[src/rtl/im_sequencer_if.sv]
// Bundles the sequencer's three bus groups: the external word stream, the
// instruction memory write port, and the datapath PC/instruction handshake.
interface im_sequencer_if #(
  parameter int unsigned DATA_W = 32
);

  // External configuration stream
  logic              s_valid;
  logic [DATA_W-1:0] s_data;
  logic              s_ready;

  // Instruction memory external write port
  logic              wr_en_ext_im;
  logic [DATA_W-1:0] wr_addr_ext_im;
  logic [DATA_W-1:0] wr_data_ext_im;

  // Datapath stepping handshake
  logic [31:0]       PC;
  logic              instr_valid;
  logic              instr_done;

  // Sequencer side
  modport master (
    input  s_valid,
    input  s_data,
    input  instr_done,
    output s_ready,
    output wr_en_ext_im,
    output wr_addr_ext_im,
    output wr_data_ext_im,
    output PC,
    output instr_valid
  );

  // Environment side (config source, memory, datapath)
  modport slave (
    output s_valid,
    output s_data,
    output instr_done,
    input  s_ready,
    input  wr_en_ext_im,
    input  wr_addr_ext_im,
    input  wr_data_ext_im,
    input  PC,
    input  instr_valid
  );

endinterface

[src/rtl/im_sequencer.sv]
// Instruction memory sequencer: loads external words into the (entry, field)
// address space of the instruction memory, then steps PC through the stored
// instructions, one datapath handshake per instruction.
module im_sequencer #(
  parameter int unsigned IM_SIZE   = 2,
  parameter int unsigned IM_FIELDS = 32,
  parameter int unsigned DATA_W    = 32
) (
  input  logic        clk,
  input  logic        reset,
  input  logic        load_start,
  input  logic [6:0]  load_count,
  input  logic        run_start,
  input  logic [15:0] num_instr,
  input  logic        abort,
  output logic        load_done,
  output logic        run_done,
  output logic        busy,
  im_sequencer_if.master bus
);

  localparam int unsigned TOTAL   = IM_SIZE * IM_FIELDS;
  localparam int unsigned TOT_W   = $clog2(TOTAL + 1);
  localparam int unsigned REM_W   = (TOT_W > 7) ? TOT_W : 7;
  localparam int unsigned WIDX_W  = (TOTAL > 1) ? $clog2(TOTAL) : 1;
  localparam int unsigned LEFT_W  = 16;
  localparam int unsigned PC_W    = 32;

  typedef enum logic [1:0] {
    ST_IDLE = 2'd0,
    ST_LOAD = 2'd1,
    ST_RUN  = 2'd2
  } state_e;

  state_e              state_q,       state_d;
  logic [REM_W-1:0]    remaining_q,   remaining_d;
  logic [WIDX_W-1:0]   widx_q,        widx_d;
  logic [LEFT_W-1:0]   left_q,        left_d;
  logic [PC_W-1:0]     pc_q,          pc_d;
  logic                instr_valid_q, instr_valid_d;
  logic                wr_en_q,       wr_en_d;
  logic [DATA_W-1:0]   wr_addr_q,     wr_addr_d;
  logic [DATA_W-1:0]   wr_data_q,     wr_data_d;
  logic                load_done_q,   load_done_d;
  logic                run_done_q,    run_done_d;

  logic                s_ready;
  logic                handshake;
  logic                step;
  logic [REM_W-1:0]    load_clamped;

  // Stream readiness depends on the registered state only, never on s_valid.
  assign s_ready      = (state_q == ST_LOAD);
  assign handshake    = bus.s_valid & s_ready;
  assign step         = bus.instr_done & instr_valid_q;
  assign load_clamped = (REM_W'(load_count) > REM_W'(TOTAL)) ? REM_W'(TOTAL)
                                                              : REM_W'(load_count);

  // State and datapath registers.
  always_ff @(posedge clk or negedge reset) begin
    if (!reset) begin
      state_q       <= ST_IDLE;
      remaining_q   <= '0;
      widx_q        <= '0;
      left_q        <= '0;
      pc_q          <= '0;
      instr_valid_q <= 1'b0;
      wr_en_q       <= 1'b0;
      wr_addr_q     <= '0;
      wr_data_q     <= '0;
      load_done_q   <= 1'b0;
      run_done_q    <= 1'b0;
    end else begin
      state_q       <= state_d;
      remaining_q   <= remaining_d;
      widx_q        <= widx_d;
      left_q        <= left_d;
      pc_q          <= pc_d;
      instr_valid_q <= instr_valid_d;
      wr_en_q       <= wr_en_d;
      wr_addr_q     <= wr_addr_d;
      wr_data_q     <= wr_data_d;
      load_done_q   <= load_done_d;
      run_done_q    <= run_done_d;
    end
  end

  // Next-state and registered-output logic; abort overrides everything.
  always_comb begin
    state_d       = state_q;
    remaining_d   = remaining_q;
    widx_d        = widx_q;
    left_d        = left_q;
    pc_d          = pc_q;
    instr_valid_d = instr_valid_q;
    wr_en_d       = 1'b0;
    wr_addr_d     = wr_addr_q;
    wr_data_d     = wr_data_q;
    load_done_d   = 1'b0;
    run_done_d    = 1'b0;

    if (abort) begin
      state_d       = ST_IDLE;
      remaining_d   = '0;
      widx_d        = '0;
      left_d        = '0;
      pc_d          = '0;
      instr_valid_d = 1'b0;
    end else begin
      unique case (state_q)
        ST_IDLE: begin
          // Load takes precedence when both starts arrive together.
          if (load_start) begin
            if (load_count == 7'd0) begin
              load_done_d = 1'b1;
            end else begin
              state_d     = ST_LOAD;
              remaining_d = load_clamped;
              widx_d      = '0;
            end
          end else if (run_start) begin
            if (num_instr == 16'd0) begin
              run_done_d = 1'b1;
            end else begin
              state_d       = ST_RUN;
              pc_d          = '0;
              left_d        = num_instr;
              instr_valid_d = 1'b1;
            end
          end
        end

        ST_LOAD: begin
          // With 32 fields per entry, {entry, field} is just the word index.
          if (handshake) begin
            wr_en_d     = 1'b1;
            wr_addr_d   = DATA_W'(widx_q);
            wr_data_d   = bus.s_data;
            widx_d      = widx_q + WIDX_W'(1);
            remaining_d = remaining_q - REM_W'(1);
            if (remaining_q == REM_W'(1)) begin
              state_d     = ST_IDLE;
              load_done_d = 1'b1;
            end
          end
        end

        ST_RUN: begin
          if (step) begin
            left_d = left_q - LEFT_W'(1);
            if (left_q == LEFT_W'(1)) begin
              state_d       = ST_IDLE;
              instr_valid_d = 1'b0;
              pc_d          = '0;
              run_done_d    = 1'b1;
            end else if (pc_q == PC_W'(IM_SIZE - 1)) begin
              pc_d = '0;
            end else begin
              pc_d = pc_q + PC_W'(1);
            end
          end
        end

        default: begin
          state_d = ST_IDLE;
        end
      endcase
    end
  end

  assign bus.s_ready        = s_ready;
  assign bus.wr_en_ext_im   = wr_en_q;
  assign bus.wr_addr_ext_im = wr_addr_q;
  assign bus.wr_data_ext_im = wr_data_q;
  assign bus.PC             = pc_q;
  assign bus.instr_valid    = instr_valid_q;
  assign load_done          = load_done_q;
  assign run_done           = run_done_q;
  assign busy               = (state_q != ST_IDLE);

endmodule

[src/flat_wrapper.sv]
// flat-port wrapper written by rule: the top's interface ports become plain ports
module im_sequencer_flat 
#(
  parameter int unsigned IM_SIZE   = 2,
  parameter int unsigned IM_FIELDS = 32,
  parameter int unsigned DATA_W    = 32
)
  (clk, reset, load_start, load_count, run_start, num_instr, abort, load_done, run_done, busy, bus_s_valid, bus_s_data, bus_instr_done, bus_s_ready, bus_wr_en_ext_im, bus_wr_addr_ext_im, bus_wr_data_ext_im, bus_PC, bus_instr_valid);
  im_sequencer_if #(.DATA_W(DATA_W)) bus_i ();
  input  logic clk;
  input  logic reset;
  input  logic load_start;
  input  logic [6:0] load_count;
  input  logic run_start;
  input  logic [15:0] num_instr;
  input  logic abort;
  output logic load_done;
  output logic run_done;
  output logic busy;
  input wire logic [$bits(bus_i.s_valid)-1:0] bus_s_valid;
  input wire logic [$bits(bus_i.s_data)-1:0] bus_s_data;
  input wire logic [$bits(bus_i.instr_done)-1:0] bus_instr_done;
  output wire logic [$bits(bus_i.s_ready)-1:0] bus_s_ready;
  output wire logic [$bits(bus_i.wr_en_ext_im)-1:0] bus_wr_en_ext_im;
  output wire logic [$bits(bus_i.wr_addr_ext_im)-1:0] bus_wr_addr_ext_im;
  output wire logic [$bits(bus_i.wr_data_ext_im)-1:0] bus_wr_data_ext_im;
  output wire logic [$bits(bus_i.PC)-1:0] bus_PC;
  output wire logic [$bits(bus_i.instr_valid)-1:0] bus_instr_valid;
  assign bus_i.s_valid = bus_s_valid;
  assign bus_i.s_data = bus_s_data;
  assign bus_i.instr_done = bus_instr_done;
  assign bus_s_ready = bus_i.s_ready;
  assign bus_wr_en_ext_im = bus_i.wr_en_ext_im;
  assign bus_wr_addr_ext_im = bus_i.wr_addr_ext_im;
  assign bus_wr_data_ext_im = bus_i.wr_data_ext_im;
  assign bus_PC = bus_i.PC;
  assign bus_instr_valid = bus_i.instr_valid;
  im_sequencer #(.IM_SIZE(IM_SIZE), .IM_FIELDS(IM_FIELDS), .DATA_W(DATA_W)) u_core (.clk(clk), .reset(reset), .load_start(load_start), .load_count(load_count), .run_start(run_start), .num_instr(num_instr), .abort(abort), .load_done(load_done), .run_done(run_done), .busy(busy), .bus(bus_i));
endmodule
[config.mk]
export PLATFORM = ihp-sg13g2
export DESIGN_NAME = im_sequencer_flat
export DESIGN_NICKNAME = d
export VERILOG_FILES = /design/src/rtl/im_sequencer_if.sv /design/src/rtl/im_sequencer.sv /design/src/flat_wrapper.sv
export SDC_FILE = /design/constraint.sdc
export NUM_CORES = 1
export LEC_CHECK = 0
export BUFFER_PORTS_ARGS = -buffer_cell sg13g2_buf_2
export CELL_PAD_IN_SITES_DETAIL_PLACEMENT = 1
export CELL_PAD_IN_SITES_GLOBAL_PLACEMENT = 1
export CORE_MARGIN = 20
export CORE_UTILIZATION = 46
export DETAILED_ROUTE_END_ITERATION = 6
export PLACE_DENSITY_LB_ADDON = 0.1
export SYNTH_ARGS = -nofsm -noshare
export SYNTH_HDL_FRONTEND = slang
export SYNTH_SLANG_ARGS = --single-unit
[constraint.sdc]
create_clock -name clk -period 2.9 [get_ports clk]
set_input_delay 0 -clock clk [delete_from_list [all_inputs] [get_ports clk]]
set_output_delay 0 -clock clk [all_outputs]
set_load 0.05 [all_outputs]
==> results.yml, run 1 <==
floorplanning:
  die_w_um: 191
  nWellTaps: 0
  ioPinCount: 164
  coreArea_um2: 22300
  die-area_um2: 36700
  rows: 39
  die_h_um: 191
  initial_core_util: 0.474
yosys:
  ys_seq_elements: 105
  synth_area_leader_cell: "dfrbpq_1"
  synth_area_um2: 10600
  ys.warnings.count: 1
  ys_types: 32
  ys_top_cells_by_area: "dfrbpq_1 (49%), mux2_1 (7.0%), o21ai_1 (7.0%), a21oi_1 (4.0%), buf_1 (3.4%)"
  ys_seq_area_frac: 0.487
  synthesis.instances: 635
  syn_area_per_cell_um2: 16.6
  synth_top_area_frac: 0.487
place:
  dp_hpwl_mm: 19.9
  dpl_worst_slack_ns: 1.19
  placed_area_um2: 11700
  place_congestion: 0.587
  io_buffers: 137
timing:
  finalHoldViolCount: 0
  fin_hold_ws_ns: 0.0244
  worstMarginPinSlew_ns: 0.624
  fmax_mhz: 573
  max_slew_margin: 0.751
  min_period_over_period: 0.601
  fin_setup_tns_ns: 0
  drv_fanout: 1
  fin_ws_ns: 1.16
  maxSlewViolCount: 0
  period_minus_slack_ns: 1.74
  rsz0062_at_grt: "false"
  finClkSkew_ns: 0.00867
  setup_violations: 0
layout:
  diodes: 0
  fin_area_um2: 13500
  nFillCells: 1444
  area_growth_pct: 27.8
  final_nets: 923
  drive_gt1_frac: 0.195
power:
  power.density_nw_per_um2: 390
  finalPower_w: 0.00526
  p_leak_nw: 559
  vdd_drop_max_v: 0.00879
global_routing:
  metal4_usage: 0
  grt_remaining_overflow: 0
  grt_use_total: 0.0969
  grt_use_metal3: 0.152
  grt_pass1_vias: 5740
  grt_pass1_wl_mm: 40.6
  grt_max_degree: 17
  metal2_usage: 0.246
  antenna_found_initial: 0
  grt.busiest_layer: "Metal2"
clock_network:
  cts.sinks: 105
  clockBufferDepth: 2
  numCtsBuffers: 17
  clk_latency_ns: 0.30
  post-cts-setup-buffer-count: 0
  clk_pin_slew_ns: 0.03
  cts_root_buffer: "buf_8"
  cts_hold_buf: 59
  cts_tree: "built"
  cts_max_level: 4
  cts_resized: 0
job:
  cap_viol_max_count: 0
outcome:
  status: "finished with violations"
  violations: "max-fanout violations"
critical_path:
  start_kind: "input port"
  crit_fanout: 8
  end_kind: "flop"
  reg2reg_from: "u_core.bus.PC[2]"
  required_ns: 3.07
  arrival_ns: 1.91
  reg2reg_slack_ns: 1.19
  rr_worst_depth: 6
  reg2reg_to: "u_core.bus.PC[26]"
  critPathKind: "input port to flop"
hold_path:
  hold_path.class: "input port to flop"
  hold_end: "u_core.remaining_q[4]"
  holdCritStartpoint: "load_count[4]"
  min_path_cells: 4
routing:
  drc: 0
  dr_wl_metal4_um: 391
  wl_mm: 26.7
  wl_metal2_mm: 14.4
  drtIter0Drc: 238
  ant_nets: 0
  vias: 5435
  drtPass1Iterations: 4
  vias_per_cell: 6.28
  wl_metal3_mm: 11.9
  wire_per_inst_um: 30.8
synth_stat cells:
library cell  count
nor2_2            2
nand2_1          27
a21o_1           16
o21ai_1          81
tielo             1
buf_4             3
a21oi_2           7
buf_8             5
or2_1             5
nor4_1           28
buf_2            18
mux2_1           41
and2_1           15
and3_1            9
nand3_1          20
or3_1            15
or4_1             7
nor2b_1           7
nor3_1           15
a22oi_1           6
nor3_2            1
nand4_1          25
nand3b_1          4
inv_1            29
a21oi_1          47
nor2_1           32
nor4_2            5
dfrbpq_1        105
and4_1            3
buf_1            49
nand2b_1          5
a221oi_1          2
per-stage QoR:
| step | instances | util |
|---|---|---|
| finish | 866 | 0.605 |
| global route | 866 | 0.605 |
| CTS | 866 | 0.605 |
| detailed placement | 783 | 0.527 |
| global placement | 783 | 0.527 |
| floorplan | 660 | - |
layout by cell type (no fill, tap or decap):
cell,netlist,final
a21o_1,16,16
a21oi_1,47,47
a21oi_2,7,7
a221oi_1,2,2
a22oi_1,6,6
and2_1,15,15
and3_1,9,9
and4_1,3,3
buf_1,49,61
buf_16,0,16
buf_2,18,137
buf_8,5,1
dfrbpq_1,105,105
dlygate4sd3_1,0,59
inv_1,29,36
mux2_1,41,41
nand2_1,27,27
nand2b_1,5,5
nand3_1,20,20
nand3b_1,4,4
nand4_1,25,25
nor2_1,32,32
nor2_2,2,2
nor2b_1,7,7
nor3_1,15,15
nor3_2,1,1
nor4_1,28,28
nor4_2,5,5
o21ai_1,81,81
or2_1,5,5
or3_1,15,15
or4_1,7,7
tielo,1,26
worst max path at each step:
stage                     cells after the start              start           endpoint
after global placement                        6  u_core.state_q[1]  u_core.bus.PC[29]
final                                        10       num_instr[3]  u_core.bus.PC[18]
after detailed placement                      6   u_core.bus.PC[2]  u_core.bus.PC[26]
after floorplan                               7   u_core.bus.PC[2]  u_core.bus.PC[22]
after global routing                         10       num_instr[3]  u_core.bus.PC[18]
after CTS                                    10       num_instr[3]  u_core.bus.PC[18]
cell type report:
class	instances	area, µm²	share of cell area
multi-input combinational	425	4570	0.338
timing repair buffer	257	2650	0.196
tie	26	189	0.0140
clock inverter	7	38.1	0.00282
inverter	29	158	0.0117
clock buffer	17	749	0.0555
sequential	105	5140	0.381
registers in the layout, summed over array words and instances (netlist names):
name / cells
u_core.bus.PC: 32
u_core.bus.wr_data_ext_im: 32
u_core.left_q: 16
u_core.remaining_q: 7
u_core.bus.wr_addr_ext_im: 6
u_core.widx_q: 6
u_core.state_q: 2
u_core.bus.instr_valid: 1
u_core.bus.wr_en_ext_im: 1
u_core.load_done: 1
u_core.run_done: 1
cells by family after synthesis:
kind of cell | synth area share
AND/OR/NAND/NOR | 0.214
AO/OA/AOI/OAI | 0.148
buffers and inverters | 0.0794
multiplexers | 0.0705
flip-flops | 0.487
other | 0.000688
report_power, final:
part / internal [W] / switching [W] / total, W
logic: 0.000484 / 0.000952 / 0.00144
clock network: 0.000833 / 0.000427 / 0.00126
registers: 0.00241 / 0.000152 / 0.00256
critical path, stage by stage:
cell and delay [ns]:
dlygate4sd3_1 0.36, buf_2 0.08, nor4_1 0.23, nand4_1 0.27, a21oi_2 0.23, buf_1 0.19, buf_1 0.18, buf_1 0.19
o21ai_1 0.10, a21oi_1 0.08
metal layers:
metal | vias up | part of all wire
Metal2 | 2585 | 0.54
Metal4 | 0 | 0.015
Metal5 | - | 0
Metal1 | 2769 | -
Metal3 | 81 | 0.45
Power figures use the tool's default switching activity.
==> run 2, diff against run 1 <==
- CORE_UTILIZATION: 46 -> 38
- clock period: 2.9 -> 1.5 ns (I/O delays scaled with it)
==> run 2 against run 1 <==
The flow still finishes with violations (max-fanout violations); global-route usage fell by 1.1 points; clock power rose by 100%; first-iteration DRC count shrank 11%; clock skew decreased by 0.0018 ns; die area is 16% higher; critical path depth is 1 lower; final cell count increased by 4.5%; total power up 97%; flip-flop and latch count is the same; utilization is 8.9 points lower; largest power group unchanged.
==> results.yml, run 2 (synthesis gave the netlist of run 1 again) <==
outcome:
  status: "finished with violations"
  violations: "max-fanout violations"
timing:
  max_slew_margin: 0.861
  drv_fanout: 1
  min_period_over_period: 0.964
  setup_violations: 0
  fmax_mhz: 692
  worstMarginPinSlew_ns: 0.348
  maxSlewViolCount: 0
  period_minus_slack_ns: 1.45
  finClkSkew_ns: 0.00687
  fin_ws_ns: 0.0539
  finalHoldViolCount: 0
floorplanning:
  die_h_um: 207
  ioPinCount: 164
  nWellTaps: 0
  rows: 43
  die_w_um: 207
  die-area_um2: 42700
  initial_core_util: 0.391
  coreArea_um2: 27000
critical_path:
  start_kind: "input port"
  arrival_ns: 1.62
  crit_chain: "dlygate4sd3_1, buf_2, or4_1, or4_1, a221oi_1, buf_1, buf_2, o21ai_1, o21ai_1"
  required_ns: 1.68
  end_kind: "flop"
  crit_fanout: 8
  crit_slowest_cell: "dlygate4sd3_1"
  critPathKind: "input port to flop"
  slowest_delay_ns: 0.37
layout:
  diodes: 0
  instances_no_fill: 905
  fin_area_um2: 13900
  mostFrequentLayoutCell: "buf_2"
  final_nets: 954
  area_growth_pct: 32.0
  final_cell_mix: "buf_2 (153), dfrbpq_1 (103), o21ai_1 (81)"
  drive_gt1_frac: 0.217
power:
  p_leak_nw: 837
  power.density_nw_per_um2: 743
  vdd_drop_max_v: 0.0109
clock_network:
  clk_latency_ns: 0.30
  cts_max_level: 4
  clk_pin_slew_ns: 0.03
  cts.sinks: 105
  cts_tree: "built"
  cts_root_buffer: "buf_8"
  numCtsBuffers: 17
  clockBufferDepth: 2
routing:
  vias: 5571
  ant_nets: 0
  drtPass1Iterations: 4
  wire_per_inst_um: 30.7
  vias_per_cell: 6.16
  drtIter0Drc: 211
  wl_mm: 27.8
  drc: 0
global_routing:
  grt_pass1_wl_mm: 42.4
  grt_pass1_vias: 6111
  antenna_found_initial: 0
  grt_use_total: 0.0863
  grt_max_degree: 17
  grt_remaining_overflow: 0
place:
  io_buffers: 137
  dp_hpwl_mm: 20.9
  dp_cells: 810
  place_congestion: 0.549
  placed_area_um2: 12000
  dpl_worst_slack_ns: 0.0801
hold_path:
  hold_path.class: "input port to flop"
job:
  cap_viol_max_count: 0
-- run 2: changes by cell type in the layout (fill, tap and decap cells not counted), sizes merged --
cell         previous run  this run
buf                   215       253
dlygate4sd3            59        60
-- run 2: stage by stage --
stage / power [W] / hold WS, ns / TNS [ns] / utilization
finish: 0.0104 / 0.180 / 0 / 0.516
global route: 0.0108 / 0.204 / -0.0194 / 0.516
detailed placement: 0.00773 / 0.190 / 0 / 0.446
floorplan: 0.00683 / 0.0970 / 0 / -
global placement: 0.00768 / 0.192 / 0 / 0.446
CTS: 0.0104 / 0.149 / 0 / 0.514
-- run 2: worst paths after layout --
check	slack [ns]	cells past startpoint	startpoint	end
max	0.05	9	load_count[2]	u_core.remaining_q[4]
min	0.18	6	bus_instr_done	u_core.state_q[0]
max reg2reg	0.10	6	u_core.left_q[6]	u_core.run_done
min reg2reg	0.30	1	u_core.widx_q[5]	u_core.widx_q[5]
max in group asynchronous	0.64	4	reset	u_core.left_q[1]
min in group asynchronous	0.35	2	reset	u_core.bus.wr_data_ext_im[30]
-- run 2: power by group --
| group | internal (W) | switching (W) | total, W |
|---|---|---|---|
| Clock | 0.00167 | 0.000859 | 0.00253 |
| Combinational | 0.00101 | 0.00188 | 0.00288 |
| Sequential | 0.00466 | 0.000282 | 0.00494 |
-- run 2: cell type report --
type | count | area (µm²)
Clock buffer | 25 | 807
Tie cell | 26 | 189
Fill cell | 1781 | 13100
Inverter | 29 | 158
Multi-Input combinational cell | 425 | 4610
Timing Repair Buffer | 288 | 2980
Clock inverter | 7 | 38.1
Sequential cell | 105 | 5150
-- run 2: critical path: cells and delay by family --
kind / cells / cell delay, ns
compound gates: 3 / 0.36
buf+inv: 4 / 0.82
simple gates: 2 / 0.43
-- run 2: routing by layer --
layer	wire length, µm	GRT usage
Metal3	12400	0.137
Metal5	0	0
Metal2	15200	0.218
Metal4	153	0
-- run 2: timing repair --
item,in CTS,in global routing
gates resized for setup,0,5
setup buffers,0,3
endpoints found under the hold margin,59,0
endpoints found under the setup margin,0,27
hold buffers,60,0
==> run 3, diff against run 2 <==
- PLACE_DENSITY_LB_ADDON: 0.1 -> 0.3
==> run 3 against run 2 <==
The flow still finishes with violations (max-fanout violations); utilization up 0.18 points; sequential power about the same; sequential share of layout area down 0.13 points; critical path depth down 3; worst hold slack worse by 0.15 ns; combinational power about the same; critical path type is now flop to flop.
==> results.yml, run 3 (synthesis gave the netlist of run 1 again) <==
outcome:
  status: "finished with violations"
  violations: "max-fanout violations"
routing:
  wire_per_inst_um: 31.1
  ant_nets: 0
  wl_mm: 28.4
  vias: 5650
  drc: 0
  drtPass1Iterations: 4
  vias_per_cell: 6.19
  drtIter0Drc: 277
clock_network:
  numCtsBuffers: 17
  clk_pin_slew_ns: 0.03
  clockBufferDepth: 2
  cts_max_level: 4
  cts_tree: "built"
  cts.sinks: 105
  clk_latency_ns: 0.31
  cts_root_buffer: "buf_8"
timing:
  period_minus_slack_ns: 1.44
  max_slew_margin: 0.874
  maxSlewViolCount: 0
  fin_hold_ws_ns: 0.0297
  fin_ws_ns: 0.0572
  setup_violations: 0
  fmax_mhz: 693
  min_period_over_period: 0.962
  finClkSkew_ns: 0.0227
  finalHoldViolCount: 0
  worstMarginPinSlew_ns: 0.317
  drv_fanout: 1
  fin_setup_tns_ns: 0
floorplanning:
  rows: 43
  initial_core_util: 0.391
  ioPinCount: 164
  die_h_um: 207
  die-area_um2: 42700
  nWellTaps: 0
  coreArea_um2: 27000
  die_w_um: 207
layout:
  final_nets: 963
  area_growth_pct: 32.5
  final_cell_mix: "buf_2 (152), dfrbpq_1 (103), buf_1 (86)"
  drive_gt1_frac: 0.214
  instances_no_fill: 913
  diodes: 0
  mostFrequentLayoutCell: "buf_2"
place:
  place_congestion: 0.537
  dp_cells: 806
  dp_hpwl_mm: 20.6
  dpl_worst_slack_ns: 0.0534
  io_buffers: 137
job:
  cap_viol_max_count: 0
critical_path:
  reg2reg_slack_ns: 0.06
  rr_worst_depth: 6
  end_kind: "flop"
  required_ns: 1.69
  critPathKind: "flop to flop"
  start_kind: "flop"
  arrival_ns: 1.63
  crit_fanout: 6
global_routing:
  grt_remaining_overflow: 0
  grt_max_degree: 17
  metal2_usage: 0.232
  grt_use_total: 0.0884
  metal4_usage: 0.000316
  antenna_found_initial: 0
  grt.busiest_layer: "Metal2"
  grt_use_metal3: 0.133
  grt_pass1_vias: 6013
  grt_pass1_wl_mm: 43.2
power:
  pwr-share-seq: 0.477
  vdd_drop_max_v: 0.00790
  intPower_w: 0.00734
  p_leak_nw: 824
  power.net_switching_w: 0.00302
  switching_share: 0.291
  pwr-share-comb: 0.278
  power.density_nw_per_um2: 741
  p_clk_frac: 0.245
hold_path:
  hold_path.class: "input port to flop"
  min_path_cells: 4
==> run 3: cell types whose count changed in the layout (fill, tap and decap cells not counted), sizes merged <==
cell         previous run  this run
dlygate4sd3            60        59
buf                   253       262
==> run 3: final cells by class <==
class | count | area [µm²]
repair buffers | 297 | 3060
clock inverters | 7 | 38.1
inverters | 29 | 158
flip-flops and latches | 105 | 5150
multi-input cells | 425 | 4590
fillers | 1816 | 13000
tie cells | 26 | 189
clock buffers | 24 | 800
==> run 3: final timing paths <==
path                                         from           endpoint
worst max-delay path            u_core.state_q[1]    u_core.run_done
worst min-delay path                 num_instr[0]   u_core.left_q[0]
worst max register to register  u_core.state_q[1]    u_core.run_done
worst min register to register   u_core.left_q[4]   u_core.left_q[4]
max in group asynchronous                   reset  u_core.bus.PC[29]
min in group asynchronous                   reset  u_core.left_q[15]
==> run 3: what timing repair did <==
item                                    in CTS  in global routing
endpoints found under the setup margin       0                 22
hold endpoints to repair                    58                  0
resized for setup                            0                  8
setup buffers                                0                 17
hold buffers                                59                  0
==> run 3: layer usage <==
metal,wire [µm],vias up
Metal3,12300,91
Metal4,473,0
Metal1,-,2852
Metal5,0,-
Metal2,15700,2707
==> run 3: power groups by stage <==
stage	clock network (W)	registers [W]	logic, W
6_report	0.00254	0.00494	0.00289
5_1_grt	0.00270	0.00500	0.00311
4_1_cts	0.00258	0.00494	0.00284
3_5_place_dp	0	0.00497	0.00274
3_3_place_gp	0	0.00495	0.00270
2_1_floorplan	0	0.00561	0.00122
==> run 3: metrics by stage <==
stage | power (W) | area [µm²] | util
after floorplan | 0.00683 | 10700 | -
after global placement | 0.00764 | 12000 | 0.445
after detailed placement | 0.00771 | 12000 | 0.445
after CTS | 0.0104 | 13800 | 0.512
after global routing | 0.0108 | 14000 | 0.518
final | 0.0104 | 14000 | 0.518
==> run 3: worst max-delay path: stages, from the launching register on <==
cell and delay [ns]:
dfrbpq_1 0.23, nor2b_1 0.17, buf_1 0.15, buf_2 0.15, nand4_1 0.17, a21oi_1 0.09
dlygate4sd3_1 0.37
